--- config.mk ---
export PLATFORM = asap7
export DESIGN_NAME = sw_debouncer_flat
export DESIGN_NICKNAME = d
export VERILOG_FILES = /design/src/rtl/sw_debouncer_pkg.sv /design/src/rtl/sw_debouncer_if.sv /design/src/rtl/sw_debouncer_bit.sv /design/src/rtl/sw_debouncer.sv /design/src/flat_wrapper.sv
export SDC_FILE = /design/constraint.sdc
export NUM_CORES = 1
export LEC_CHECK = 0
export ABC_AREA = 1
export BUFFER_PORTS_ARGS = -buffer_cell BUFx2_ASAP7_75t_R
export CAP_MARGIN = 5
export CELL_PAD_IN_SITES_DETAIL_PLACEMENT = 1
export CELL_PAD_IN_SITES_GLOBAL_PLACEMENT = 2
export CORE_MARGIN = 1.5
export CORE_UTILIZATION = 41
export CORNER = BC
export CTS_BUF_LIST = BUFx8_ASAP7_75t_R
export CTS_CLUSTER_SIZE = 8
export DETAILED_ROUTE_END_ITERATION = 8
export HOLD_SLACK_MARGIN = 6.0
export PLACE_DENSITY = 0.87
export SETUP_SLACK_MARGIN = 20.0
export SYNTH_ARGS = -nofsm -noshare
export SYNTH_HDL_FRONTEND = slang
export SYNTH_SLANG_ARGS = --single-unit
export TNS_END_PERCENT = 100
--- constraint.sdc ---
# times in ps, capacitances in fF
create_clock -name clk -period 190 [get_ports clk]
set_input_delay 38 -clock clk [delete_from_list [all_inputs] [get_ports clk]]
set_output_delay 38 -clock clk [all_outputs]
set_load 3 [all_outputs]
--- src/rtl/sw_debouncer_pkg.sv ---
// sw_debouncer_pkg: shared defaults, per-bit state encoding and width helper
package sw_debouncer_pkg;
   localparam int SW_WIDTH_DEFAULT      = 9;
   localparam int TICK_DIV_DEFAULT      = 50000;
   localparam int STABLE_CYCLES_DEFAULT = 4;
   typedef enum logic {STABLE = 1'b0, PENDING = 1'b1} db_state_t;
   function automatic int cnt_width(input int n);
      return (n > 1) ? $clog2(n) : 1;
   endfunction
endpackage

--- src/rtl/sw_debouncer_if.sv ---
// sw_debouncer_if: raw switch input plus debounced levels and strobes
interface sw_debouncer_if import sw_debouncer_pkg::*; #(parameter int WIDTH = SW_WIDTH_DEFAULT);
   logic [WIDTH-1:0] sw_raw;
   logic [WIDTH-1:0] sw_out;
   logic [WIDTH-1:0] rise;
   logic [WIDTH-1:0] fall;
   logic             changed;
   logic             tick;
   modport master (output sw_raw, input sw_out, rise, fall, changed, tick);
   modport slave  (input sw_raw, output sw_out, rise, fall, changed, tick);
endinterface

--- src/rtl/sw_debouncer_bit.sv ---
// debounce_bit: two-flop synchroniser, tick-gated debounce FSM and rise/fall strobes for one switch
module debounce_bit import sw_debouncer_pkg::*; #(
   parameter int STABLE_CYCLES = STABLE_CYCLES_DEFAULT
) (
   input  logic clk,
   input  logic rst,
   input  logic tick,
   input  logic sw_raw,
   output logic sw_out,
   output logic rise,
   output logic fall
);
   localparam int CW = $clog2(STABLE_CYCLES + 1);
   logic          s1, s2, accept;
   db_state_t     state, state_nx;
   logic [CW-1:0] count, count_nx, inc;
   always_ff @(posedge clk) begin
      if (rst) begin
         s1     <= 1'b0;
         s2     <= 1'b0;
         state  <= STABLE;
         count  <= '0;
         sw_out <= 1'b0;
         rise   <= 1'b0;
         fall   <= 1'b0;
      end else begin
         s1     <= sw_raw;
         s2     <= s1;
         state  <= state_nx;
         count  <= count_nx;
         sw_out <= accept ? s2 : sw_out;
         rise   <= accept & s2;
         fall   <= accept & ~s2;
      end
   end
   // a first mismatch from STABLE counts as 1, so STABLE_CYCLES==1 accepts at once
   always_comb begin
      state_nx = state;
      count_nx = count;
      accept   = 1'b0;
      inc      = (state == PENDING) ? count + CW'(1) : CW'(1);
      if (tick) begin
         if (s2 == sw_out) begin
            state_nx = STABLE;
            count_nx = '0;
         end else if (inc == CW'(STABLE_CYCLES)) begin
            accept   = 1'b1;
            state_nx = STABLE;
            count_nx = '0;
         end else begin
            state_nx = PENDING;
            count_nx = inc;
         end
      end
   end
endmodule

--- src/rtl/sw_debouncer.sv ---
// sw_debouncer: sample-tick generator plus per-bit debouncers between board switches and the CPU
module sw_debouncer import sw_debouncer_pkg::*; #(
   parameter int WIDTH         = SW_WIDTH_DEFAULT,
   parameter int TICK_DIV      = TICK_DIV_DEFAULT,
   parameter int STABLE_CYCLES = STABLE_CYCLES_DEFAULT
) (
   input logic            clk,
   input logic            rst,
   sw_debouncer_if.slave  bus
);
   localparam int TW = cnt_width(TICK_DIV);
   logic [TW-1:0]    tick_cnt;
   logic             tick_q, last;
   logic [WIDTH-1:0] sw_out_v, rise_v, fall_v;
   assign last = (tick_cnt == TW'(TICK_DIV - 1));
   always_ff @(posedge clk) begin
      if (rst) begin
         tick_cnt <= '0;
         tick_q   <= 1'b0;
      end else begin
         tick_cnt <= last ? '0 : tick_cnt + TW'(1);
         tick_q   <= last;
      end
   end
   for (genvar i = 0; i < WIDTH; i++) begin : g_bit
      debounce_bit #(.STABLE_CYCLES(STABLE_CYCLES)) u_bit (
         .clk    (clk),
         .rst    (rst),
         .tick   (tick_q),
         .sw_raw (bus.sw_raw[i]),
         .sw_out (sw_out_v[i]),
         .rise   (rise_v[i]),
         .fall   (fall_v[i])
      );
   end
   assign bus.tick    = tick_q;
   assign bus.sw_out  = sw_out_v;
   assign bus.rise    = rise_v;
   assign bus.fall    = fall_v;
   assign bus.changed = |(rise_v | fall_v);
endmodule

--- src/flat_wrapper.sv ---
// flat-port wrapper written by rule: the top's interface ports become plain ports
module sw_debouncer_flat import sw_debouncer_pkg::*;
#(
   parameter int WIDTH         = SW_WIDTH_DEFAULT,
   parameter int TICK_DIV      = TICK_DIV_DEFAULT,
   parameter int STABLE_CYCLES = STABLE_CYCLES_DEFAULT
)
  (clk, rst, bus_sw_raw, bus_sw_out, bus_rise, bus_fall, bus_changed, bus_tick);
  sw_debouncer_if #(.WIDTH(WIDTH)) bus_i ();
  input logic clk;
  input logic rst;
  input wire logic [$bits(bus_i.sw_raw)-1:0] bus_sw_raw;
  output wire logic [$bits(bus_i.sw_out)-1:0] bus_sw_out;
  output wire logic [$bits(bus_i.rise)-1:0] bus_rise;
  output wire logic [$bits(bus_i.fall)-1:0] bus_fall;
  output wire logic [$bits(bus_i.changed)-1:0] bus_changed;
  output wire logic [$bits(bus_i.tick)-1:0] bus_tick;
  assign bus_i.sw_raw = bus_sw_raw;
  assign bus_sw_out = bus_i.sw_out;
  assign bus_rise = bus_i.rise;
  assign bus_fall = bus_i.fall;
  assign bus_changed = bus_i.changed;
  assign bus_tick = bus_i.tick;
  sw_debouncer #(.WIDTH(WIDTH), .TICK_DIV(TICK_DIV), .STABLE_CYCLES(STABLE_CYCLES)) u_core (.clk(clk), .rst(rst), .bus(bus_i));
endmodule
==> results.yml, run 1 <==
grt:
  grt_pass1_vias: 4254
  grt_use_total: 0.0567
  grt_pass1_wl_mm: 1.95
  globalRouteOverflowTotal: 0
  grt_max_degree: 29
route:
  drc: 0
  first_iter_violations: 50
  drt-total-wl_mm: 1.17
  vias: 4153
  vias_per_cell: 5.78
  wl_per_cell_um: 1.62
  postRouteAntennaNets: 0
  detail_route.first_pass.iterations: 3
sta:
  finalCritPeriodShare: 0.995
  min_period_ps: 189
  finalSetupViolations: 0
  worstMarginPinSlew_ps: 62.3
  hold-worst-slack_ps: 18.4
  setup_tns_ps: 0
  rsz0062_at_grt: "true"
  final.setup_skew_ps: 3.87
  timing.fmax_mhz: 5290
  slew_violations: 0
  slew_headroom: 0.805
  hold_viol_final: 0
floorplanning:
  ios: 40
  dieArea_um2: 262
  fp.coreArea_um2: 170
  start_util: 0.418
  row_count: 48
  die_x_um: 16.2
  die_h_um: 16.2
synthesis:
  yosysWarnings: 1
  synth_nets: 591
  yosysUniqueCellTypes: 29
  synth_top_area_share: 0.402
  synthTopCellsByCount: "NOR2x1 (106), DFFHQNx1 (98), INVx1 (92), NAND2x1 (74), BUFx2 (38)"
  synth-main-ff-cell: "DFFHQNx1"
  synth_largest_area_cell: "DFFHQNx1"
  syn-cell-area_um2: 71.2
  syn-mean-instance-area_um2: 0.123
  ys_ff_latch: 98
  yosysSeqAreaShare: 0.402
  syn_inst: 580
  synth.most_common_cell: "NOR2x1"
  synthArstFlopShare: 0
  synth.area.top_cells: "DFFHQNx1 (40%), NOR2x1 (13%), NAND2x1 (9.1%)"
cts:
  clock-root-buffer: "BUFx8"
  cts_tree: "done"
  clk_pin_slew_ps: 17
  clock_sinks: 98
  clk_path_buf_depth: 2
  cts_buffers: 9
  htree_levels: 3
  insertion_delay_ps: 43
cells_and_area:
  drive_gt1_frac: 0.258
  nets: 629
  diodes: 0
  area_delta_synth_final_pct: 10.9
job:
  cap_viol_max_count: 0
setup_path:
  r2r-start: "u_core.bus.tick$_SDFF_PP0_"
  startpoint_type: "flop"
  required_ps: 152
  cp.arrival_ps: 151
  crit_path_end_kind: "primary output"
  crit_fanout: 2
  crit_type: "flop to primary output"
  r2r-end: "u_core.g_bit[6].u_bit.state$_SDFFE_PP0P_"
  reg2reg_depth: 6
  ff2ff_setup_slack_ps: 24
hold_path:
  hold_class: "input pin to flop"
  hold_start: "bus_sw_raw[7]"
  hold_end: "u_core.g_bit[7].u_bit.s1$_SDFF_PP0_"
  holdPathStages: 3
power:
  ir_worst_vdd_uv: 4710
  cellPowerDensity_nw_per_um2: 17700
  p_leak_uw: 0.0487
placed_design:
  gp_congestion: 0.520
  hpwl_um: 899
  port_buffers: 39
status:
  status: "completed"
==> report_power, final <==
part           total (uW)  switching [uW]  internal, uW
Sequential            791            6.79           784
Clock                 545             286           259
Combinational        64.6            37.4          27.2
Total                1400             331          1070
==> cells by family after synthesis <==
family | after synthesis | synth area share
AOI/OAI and AO/OA | 58 | 0.0936
xor gates and xnor gates | 9 | 0.0203
buffers and inverters | 140 | 0.111
DFF | 98 | 0.402
and+or+nand+nor | 275 | 0.373
==> state kept, by name (all words and copies together), names as in the netlist <==
register,count
u_core.tick_cnt,16
u_core.g_bit.u_bit.fall,9
u_core.g_bit.u_bit.s1,9
u_core.g_bit.u_bit.sw_out,9
u_core.g_bit.u_bit.s2,9
u_core.g_bit.u_bit.state,9
u_core.g_bit.u_bit.count,27
u_core.g_bit.u_bit.rise,9
u_core.bus.tick,1
==> layout by cell type, fill, tap and decap left out, drive strengths merged <==
cell	instances
NOR3	18
NAND2	75
AND3	11
XNOR2	3
CKINVDC	1
NOR2	112
OR2	16
OA21	15
AOI21	8
INV	100
OR3	7
XOR2	6
OAI21	15
OR4	2
DFFHQN	98
BUF	82
AO21	12
NAND3	8
AND2	20
AOI211	8
AND4	6
==> per-stage QoR <==
stage               total power (uW)   util  cell area [um2]  setup slack, ps  std cells
CTS                             1410  0.459             78.1            -1.18        711
detailed placement               878  0.438             74.5             19.8        683
finish                          1400  0.464             78.9            0.878        719
floorplan                        867      -             71.2             21.5        580
global route                    1440  0.464             78.9            -6.80        719
global placement                 878  0.438             74.5             24.1        683
==> worst max path at each step <==
stage | from | to | slack [ps] | depth (start not counted)
2_1_floorplan | u_core.tick_cnt[9]$_SDFF_PP0_ | u_core.tick_cnt[10]$_SDFF_PP0_ | 21 | 7
3_3_place_gp | u_core.tick_cnt[0]$_SDFF_PP0_ | u_core.tick_cnt[10]$_SDFF_PP0_ | 24 | 6
3_5_place_dp | u_core.tick_cnt[0]$_SDFF_PP0_ | u_core.tick_cnt[12]$_SDFF_PP0_ | 20 | 6
4_1_cts | u_core.g_bit[7].u_bit.fall$_SDFF_PP0_ | bus_changed | -1 | 4
5_1_grt | u_core.g_bit[2].u_bit.rise$_SDFF_PP0_ | bus_changed | -7 | 4
6_report | u_core.g_bit[2].u_bit.rise$_SDFF_PP0_ | bus_changed | 0.9 | 4
==> final cells by class <==
type,instances,area (um2)
Fill cell,1111,91.1
Timing Repair Buffer,72,6.04
Clock buffer,10,1.75
Tap cell,96,2.80
Multi-Input combinational cell,342,34.8
Sequential cell,98,28.6
Clock inverter,6,0.729
Inverter,95,4.24
==> critical path, stage by stage (launching register included) <==
cell and delay [ps]:
DFFHQNx1 41, AND4x1 23, AND3x1 21, NAND2x1 7, BUFx3 15
==> layer usage <==
metal / up-vias / global-route usage / part of all wire / wire length [um]
M7: - / 0 / 0 / 0
M6: 0 / 0 / 0 / 0
M5: 0 / 0.0169 / 0.021 / 24
M4: 30 / 0.0179 / 0.047 / 55
M3: 97 / 0.107 / 0.47 / 547
M2: 2221 / 0.135 / 0.46 / 538
M1: 1805 / - / - / -
==> repair_timing <==
item	in CTS	in global routing
resized for setup	8	3
pin swaps	2	3
setup buffers	4	7
endpoints found under the hold margin	8	1
setup endpoints to repair	4	7
hold buffers	8	1
No activity file was read; power rests on OpenSTA's default activity.
==> run 2, diff against run 1 <==
--- a/config.mk
+++ b/config.mk
@@ -5,7 +5,7 @@
 export SDC_FILE = /design/constraint.sdc
 export NUM_CORES = 1
 export LEC_CHECK = 0
-export ABC_AREA = 1
+export ABC_AREA = 0
 export BUFFER_PORTS_ARGS = -buffer_cell BUFx2_ASAP7_75t_R
 export CAP_MARGIN = 5
 export CELL_PAD_IN_SITES_DETAIL_PLACEMENT = 1
==> run 2 against run 1 <==
  * Wire length shrank 11%
  * Worst hold slack lost 11 ps
  * Critical path depth grew 1
  * Via count shrank 12%
  * Register-to-register slack lost 5 ps
  * Die area shrank 16%
  * Final cell count shrank 20%
  * Cell area shrank 16%
  * The run now ends with negative setup slack unresolved
==> results.yml, run 2 <==
setup_path:
  startpoint_type: "flop"
  cp.arrival_ps: 177
  cp.depth: 5
  cp_cell_sequence: "AND4x1 -> AND5x1 -> AND4x1 -> NAND2x1 -> BUFx3"
  cp-endpoint: "bus_changed"
  crit_fanout: 2
  critPathMaxStageDelay_ps: 40
  cp_top_family: "simple AND/OR/NAND/NOR gates"
  ff2ff_setup_slack_ps: 19
  r2r-end: "u_core.g_bit[4].u_bit.fall$_SDFF_PP0_"
  crit_type: "flop to primary output"
  slowest_stage: "DFFHQNx1"
  reg2reg_depth: 5
  crit_path_frequent_cell: "AND4x1"
  cp.buffers_inverters: 1
  crit_path_start: "u_core.g_bit[8].u_bit.rise$_SDFF_PP0_"
  required_ps: 152
  r2r-start: "u_core.bus.tick$_SDFF_PP0_"
  crit_path_end_kind: "primary output"
route:
  postRouteAntennaNets: 0
  m2_length_um: 452
  vias: 3639
  drt-total-wl_mm: 1.04
  wl_per_cell_um: 1.81
  top_layer: "M5"
  vias_per_cell: 6.34
  first_iter_violations: 75
  wl_m3_um: 505
  drc: 0
  detail_route.first_pass.iterations: 4
  wl_m4_um: 56
sta:
  finalCritPeriodShare: 1.13
  slew_headroom: 0.813
  hold_viol_final: 0
  min_period_ps: 215
  setup_slack_ps: -24.8
  worstMarginPinSlew_ps: 59.8
  setup_tns_ps: -24.8
  final.setup_skew_ps: 2.55
  slew_violations: 0
  timing.fmax_mhz: 4660
  rsz0062_at_grt: "true"
  finalSetupViolations: 1
grt:
  globalRouteOverflowTotal: 0
  grt_use_total: 0.0572
  grt_max_degree: 20
  grt_pass1_vias: 3533
  grt_pass1_wl_mm: 1.66
job:
  cap_viol_max_count: 0
cells_and_area:
  diodes: 0
  nets: 494
  area_delta_synth_final_pct: 14.5
  drive_gt1_frac: 0.402
  regMostFlops: "u_core.g_bit.u_bit.count"
  reg.largest.list: "u_core.g_bit.u_bit.count x27, u_core.tick_cnt x16"
  final_common_cell: "DFFHQNx1"
  layout_common_cells: "DFFHQNx1 (97), INVx1 (71), BUFx2 (43)"
  largest_reg_flops: 27
cts:
  cts_buffers: 9
  cts_tree: "done"
  clock_sinks: 98
  insertion_delay_ps: 42
  clk_path_buf_depth: 2
  htree_levels: 3
  clock-root-buffer: "BUFx8"
  clk_pin_slew_ps: 14
status:
  violations: "negative setup slack"
  status: "finished, violations left"
placed_design:
  post-place-ws_ps: 10.6
  gp_congestion: 0.520
  port_buffers: 39
  hpwl_um: 724
synthesis:
  synthArstFlopShare: 0
  yosysSeqAreaShare: 0.496
  synth_largest_area_cell: "DFFHQNx1"
  ys_ff_latch: 98
  synth_top_area_share: 0.496
  syn-mean-instance-area_um2: 0.132
  synth.most_common_cell: "DFFHQNx1"
  synth-main-ff-cell: "DFFHQNx1"
  synthTopCellsByCount: "DFFHQNx1 (98), INVx1 (71), OA211x2 (39), BUFx2 (38), AND3x1 (35)"
  syn_inst: 437
  yosysWarnings: 1
  syn-cell-area_um2: 57.6
  yosysUniqueCellTypes: 20
  synth.area.top_cells: "DFFHQNx1 (50%), OA211x2 (7.9%), INVx1 (5.4%)"
  synth_nets: 448
power:
  p_seq_frac: 0.572
  ir_worst_vdd_uv: 8100
  p_sw_frac: 0.215
  cellPowerDensity_nw_per_um2: 21000
  switchingPower_uw: 297
  clkPwrFrac: 0.392
  combPwrFrac: 0.036
  p_leak_uw: 0.0447
  p_int_uw: 1090
floorplanning:
  row_count: 43
  ios: 40
  die_h_um: 14.9
  fp.coreArea_um2: 137
  dieArea_um2: 221
  die_x_um: 14.9
  start_util: 0.419
hold_path:
  hold_start: "bus_sw_raw[5]"
  hold_class: "input pin to flop"
-- run 2: worst min-delay path by stage --
stage                                                      to  slack [ps]  depth (start not counted)
after detailed placement  u_core.g_bit[4].u_bit.s2$_SDFF_PP0_          33                          1
after global routing      u_core.g_bit[7].u_bit.s1$_SDFF_PP0_           6                          2
after global placement    u_core.g_bit[6].u_bit.s2$_SDFF_PP0_          33                          1
final                     u_core.g_bit[5].u_bit.s1$_SDFF_PP0_           8                          2
after floorplan           u_core.g_bit[0].u_bit.s2$_SDFF_PP0_          33                          1
after CTS                 u_core.g_bit[8].u_bit.s1$_SDFF_PP0_           6                          2
-- run 2: what timing repair did --
action                                 CTS  global route
setup endpoints to repair               13            32
setup buffers                            6            12
hold buffers                             0             6
gates resized for setup                 19             5
pin swaps                               32            29
endpoints found under the hold margin    0             6
cloned                                   3             0
-- run 2: power groups by stage --
| stage | logic (uW) | registers (uW) | clock network, uW |
|---|---|---|---|
| 3_3_place_gp | 43.3 | 817 | 0 |
| 6_report | 49.7 | 791 | 542 |
| 2_1_floorplan | 34.0 | 817 | 0 |
| 3_5_place_dp | 44.2 | 817 | 0 |
| 5_1_grt | 52.0 | 790 | 567 |
| 4_1_cts | 47.2 | 791 | 549 |
-- run 2: cells by family (layout without fill, tap and decap cells) --
kind of cell              count (synthesis)  count (layout)  share of synthesized area
and+or+nand+nor                         141             141                      0.218
buffers and inverters                   111             162                      0.107
DFF                                      98              98                      0.496
AOI/OAI and AO/OA                        74              74                      0.143
xor gates and xnor gates                 13              13                     0.0362
-- run 2: final cells by class --
| class | instances | area, um2 |
|---|---|---|
| fill | 870 | 71.4 |
| sequential | 98 | 28.6 |
| multi-input combinational | 228 | 23.0 |
| timing repair buffer | 75 | 6.36 |
| inverter | 71 | 3.16 |
| tap | 86 | 2.51 |
| clock buffer | 11 | 1.92 |
| clock inverter | 5 | 0.350 |
-- run 2: layer usage --
metal | track usage | vias to the layer above
M2 | 0.129 | 1967
M4 | 0.0169 | 32
M3 | 0.114 | 143
M6 | 0 | 0
M5 | 0.0186 | 0
M1 | - | 1497
M7 | 0 | -
-- run 2: metrics by stage --
| stage | total power [uW] | util | hold slack, ps | cell area [um2] | instances |
|---|---|---|---|---|---|
| finish | 1380 | 0.480 | 7.85 | 65.9 | 574 |
| floorplan | 851 | - | 32.8 | 57.6 | 437 |
| CTS | 1390 | 0.468 | 6.31 | 64.3 | 556 |
| global placement | 860 | 0.442 | 32.9 | 60.7 | 531 |
| global route | 1410 | 0.480 | 6.06 | 65.9 | 574 |
| detailed placement | 861 | 0.442 | 33.3 | 60.7 | 531 |
==> run 3, diff against run 2 <==
--- a/config.mk
+++ b/config.mk
@@ -6,18 +6,18 @@
 export NUM_CORES = 1
 export LEC_CHECK = 0
 export ABC_AREA = 0
-export BUFFER_PORTS_ARGS = -buffer_cell BUFx2_ASAP7_75t_R
 export CAP_MARGIN = 5
 export CELL_PAD_IN_SITES_DETAIL_PLACEMENT = 1
 export CELL_PAD_IN_SITES_GLOBAL_PLACEMENT = 2
 export CORE_MARGIN = 1.5
-export CORE_UTILIZATION = 41
+export CORE_UTILIZATION = 43
 export CORNER = BC
 export CTS_BUF_LIST = BUFx8_ASAP7_75t_R
 export CTS_CLUSTER_SIZE = 8
 export DETAILED_ROUTE_END_ITERATION = 8
+export DONT_BUFFER_PORTS = 1
 export HOLD_SLACK_MARGIN = 6.0
-export PLACE_DENSITY = 0.87
+export PLACE_DENSITY = 0.86
 export SETUP_SLACK_MARGIN = 20.0
 export SYNTH_ARGS = -nofsm -noshare
 export SYNTH_HDL_FRONTEND = slang
==> run 3 against run 2 <==
  * The flow still finishes with violations (negative setup slack)
  * Maximum frequency is 0.19% higher
  * Worst setup slack better by 0.42 ps
  * Clock skew increased by 0.35 ps
  * Via count decreased by 2.2%
  * Die area down 3.7%
  * Register-to-register slack worse by 6 ps
  * Cell area shrank 2.3%
  * Power rose by 0.47%
  * Global-route usage is 0.42 points higher
  * Largest power group unchanged
==> results.yml, run 3 (synthesis results as in run 2) <==
sta:
  rsz0062_at_grt: "true"
  hold_viol_final: 0
  finalSetupViolations: 1
  setup_slack_ps: -24.4
  timing.fmax_mhz: 4670
  finalCritPeriodShare: 1.13
  worstMarginPinSlew_ps: 55.2
  slew_violations: 0
  final.setup_skew_ps: 2.90
  slew_headroom: 0.827
  min_period_ps: 214
floorplanning:
  dieArea_um2: 212
  row_count: 42
  start_util: 0.439
  fp.coreArea_um2: 131
  die_x_um: 14.6
  die_h_um: 14.6
  ios: 40
cells_and_area:
  utilization: 0.491
  drive_gt1_frac: 0.373
  reg.largest.list: "u_core.g_bit.u_bit.count x27, u_core.tick_cnt x16"
  nFillCells: 851
  largest_reg_flops: 27
  postLayoutCellArea_um2: 64.4
  nets: 470
  final_common_cell: "DFFHQNx1"
  layout_common_cells: "DFFHQNx1 (97), INVx1 (71), OA211x2 (39)"
  diodes: 0
  area_delta_synth_final_pct: 11.8
  regMostFlops: "u_core.g_bit.u_bit.count"
  stdcell_count: 548
grt:
  grt_pass1_vias: 3413
  grt_use_total: 0.0614
  globalRouteOverflowTotal: 0
  grt_pass1_wl_mm: 1.66
  grt_max_degree: 19
setup_path:
  required_ps: 152
  cp.arrival_ps: 176
  slowest_stage: "DFFHQNx1"
  critPathMaxStageDelay_ps: 41
  crit_fanout: 2
  crit_path_frequent_cell: "AND4x1"
  cp_cell_sequence: "AND4x1 -> AND5x1 -> AND4x1 -> NAND2x1"
  crit_path_end_kind: "primary output"
  startpoint_type: "flop"
  crit_type: "flop to primary output"
cts:
  htree_levels: 3
  insertion_delay_ps: 42
  cts_buffers: 9
  cts_tree: "done"
  clock_sinks: 98
  clk_path_buf_depth: 2
  clk_pin_slew_ps: 14
  clock-root-buffer: "BUFx8"
power:
  cellPowerDensity_nw_per_um2: 21600
  p_leak_uw: 0.0437
  p_int_uw: 1090
  switchingPower_uw: 302
  clkPwrFrac: 0.393
  combPwrFrac: 0.037
  ir_worst_vdd_uv: 6800
  p_sw_frac: 0.218
  p_seq_frac: 0.569
route:
  detail_route.first_pass.iterations: 4
  wl_per_cell_um: 1.98
  drt-total-wl_mm: 1.09
  vias_per_cell: 6.49
  vias: 3558
  drc: 0
  first_iter_violations: 77
  postRouteAntennaNets: 0
placed_design:
  gp_congestion: 0.506
  post_dp_cell_area_um2: 57.8
  dp_cells: 490
  port_buffers: 0
  hpwl_um: 703
job:
  cap_viol_max_count: 0
hold_path:
  hold_class: "input pin to flop"
status:
  violations: "negative setup slack"
  status: "finished, violations left"
-- run 3: changes by cell type in the layout (fill, tap and decap cells not counted) --
| cell | before | now |
|---|---|---|
| BUFx3 | 26 | 21 |
| BUFx2 | 43 | 22 |
| AND2x2 | 13 | 14 |
| OR4x1 | 8 | 7 |
| AND2x4 | 1 | 0 |
| BUFx10 | 0 | 1 |
| OR4x2 | 0 | 1 |
| OR2x6 | 0 | 1 |
| BUFx12f | 1 | 2 |
| OR2x2 | 11 | 10 |
-- run 3: worst paths after layout --
kind / from / slack, ps / cells past startpoint / to
worst max-delay path: u_core.g_bit[8].u_bit.rise$_SDFF_PP0_ / -24 / 4 / bus_changed
worst min-delay path: bus_sw_raw[6] / 19 / 3 / u_core.g_bit[6].u_bit.s1$_SDFF_PP0_
worst max register to register: u_core.bus.tick$_SDFF_PP0_ / 13 / 6 / u_core.g_bit[8].u_bit.rise$_SDFF_PP0_
worst min register to register: u_core.g_bit[0].u_bit.s1$_SDFF_PP0_ / 34 / 1 / u_core.g_bit[0].u_bit.s2$_SDFF_PP0_
-- run 3: power groups by stage --
stage | Sequential (uW) | Combinational [uW] | Clock (uW)
detailed placement | 816 | 36.5 | 0
global placement | 816 | 36.2 | 0
floorplan | 817 | 34.0 | 0
finish | 791 | 52.1 | 546
global route | 790 | 54.5 | 574
CTS | 791 | 50.0 | 553
-- run 3: metal layers --
layer,up-vias,routed length (um),track usage
M7,-,0,0
M6,0,0,0
M5,0,26,0.0224
M4,28,67,0.0195
M3,124,521,0.118
M2,1957,470,0.140
M1,1449,-,-
-- run 3: final cells by class --
cell class | instances | area, um2 | share of cell area
Timing Repair Buffer | 51 | 4.86 | 0.0754
Clock inverter | 5 | 0.350 | 0.00543
Multi-Input combinational cell | 228 | 23.1 | 0.358
Clock buffer | 11 | 1.92 | 0.0299
Tap cell | 84 | 2.45 | 0.0380
Inverter | 71 | 3.16 | 0.0491
Sequential cell | 98 | 28.6 | 0.444
-- run 3: worst max-delay path: cells and delay by family (launching register included) --
family	cells	cell delay, ps
AND/OR/NAND/NOR	4	93
flip-flops	1	41
-- run 3: repair_timing --
| item | 4_1_cts | 5_1_grt |
|---|---|---|
| setup buffers | 7 | 12 |
| endpoints found under the setup margin | 5 | 45 |
| resized for setup | 18 | 8 |
| hold endpoints to repair | 23 | 4 |
| pin swaps | 46 | 34 |
| cloned | 2 | 0 |
| hold buffers | 17 | 4 |
-- run 3: per-stage QoR --
| step | setup WS [ps] | TNS (ps) | power, uW | hold WS [ps] |
|---|---|---|---|---|
| floorplan | 4.45 | 0 | 851 | 32.8 |
| detailed placement | 11.0 | 0 | 853 | 33.3 |
| global route | -30.1 | -30.1 | 1420 | 16.3 |
| CTS | -25.1 | -25.1 | 1390 | 6.02 |
| global placement | 12.8 | 0 | 852 | 33.0 |
| finish | -24.4 | -24.4 | 1390 | 18.8 |
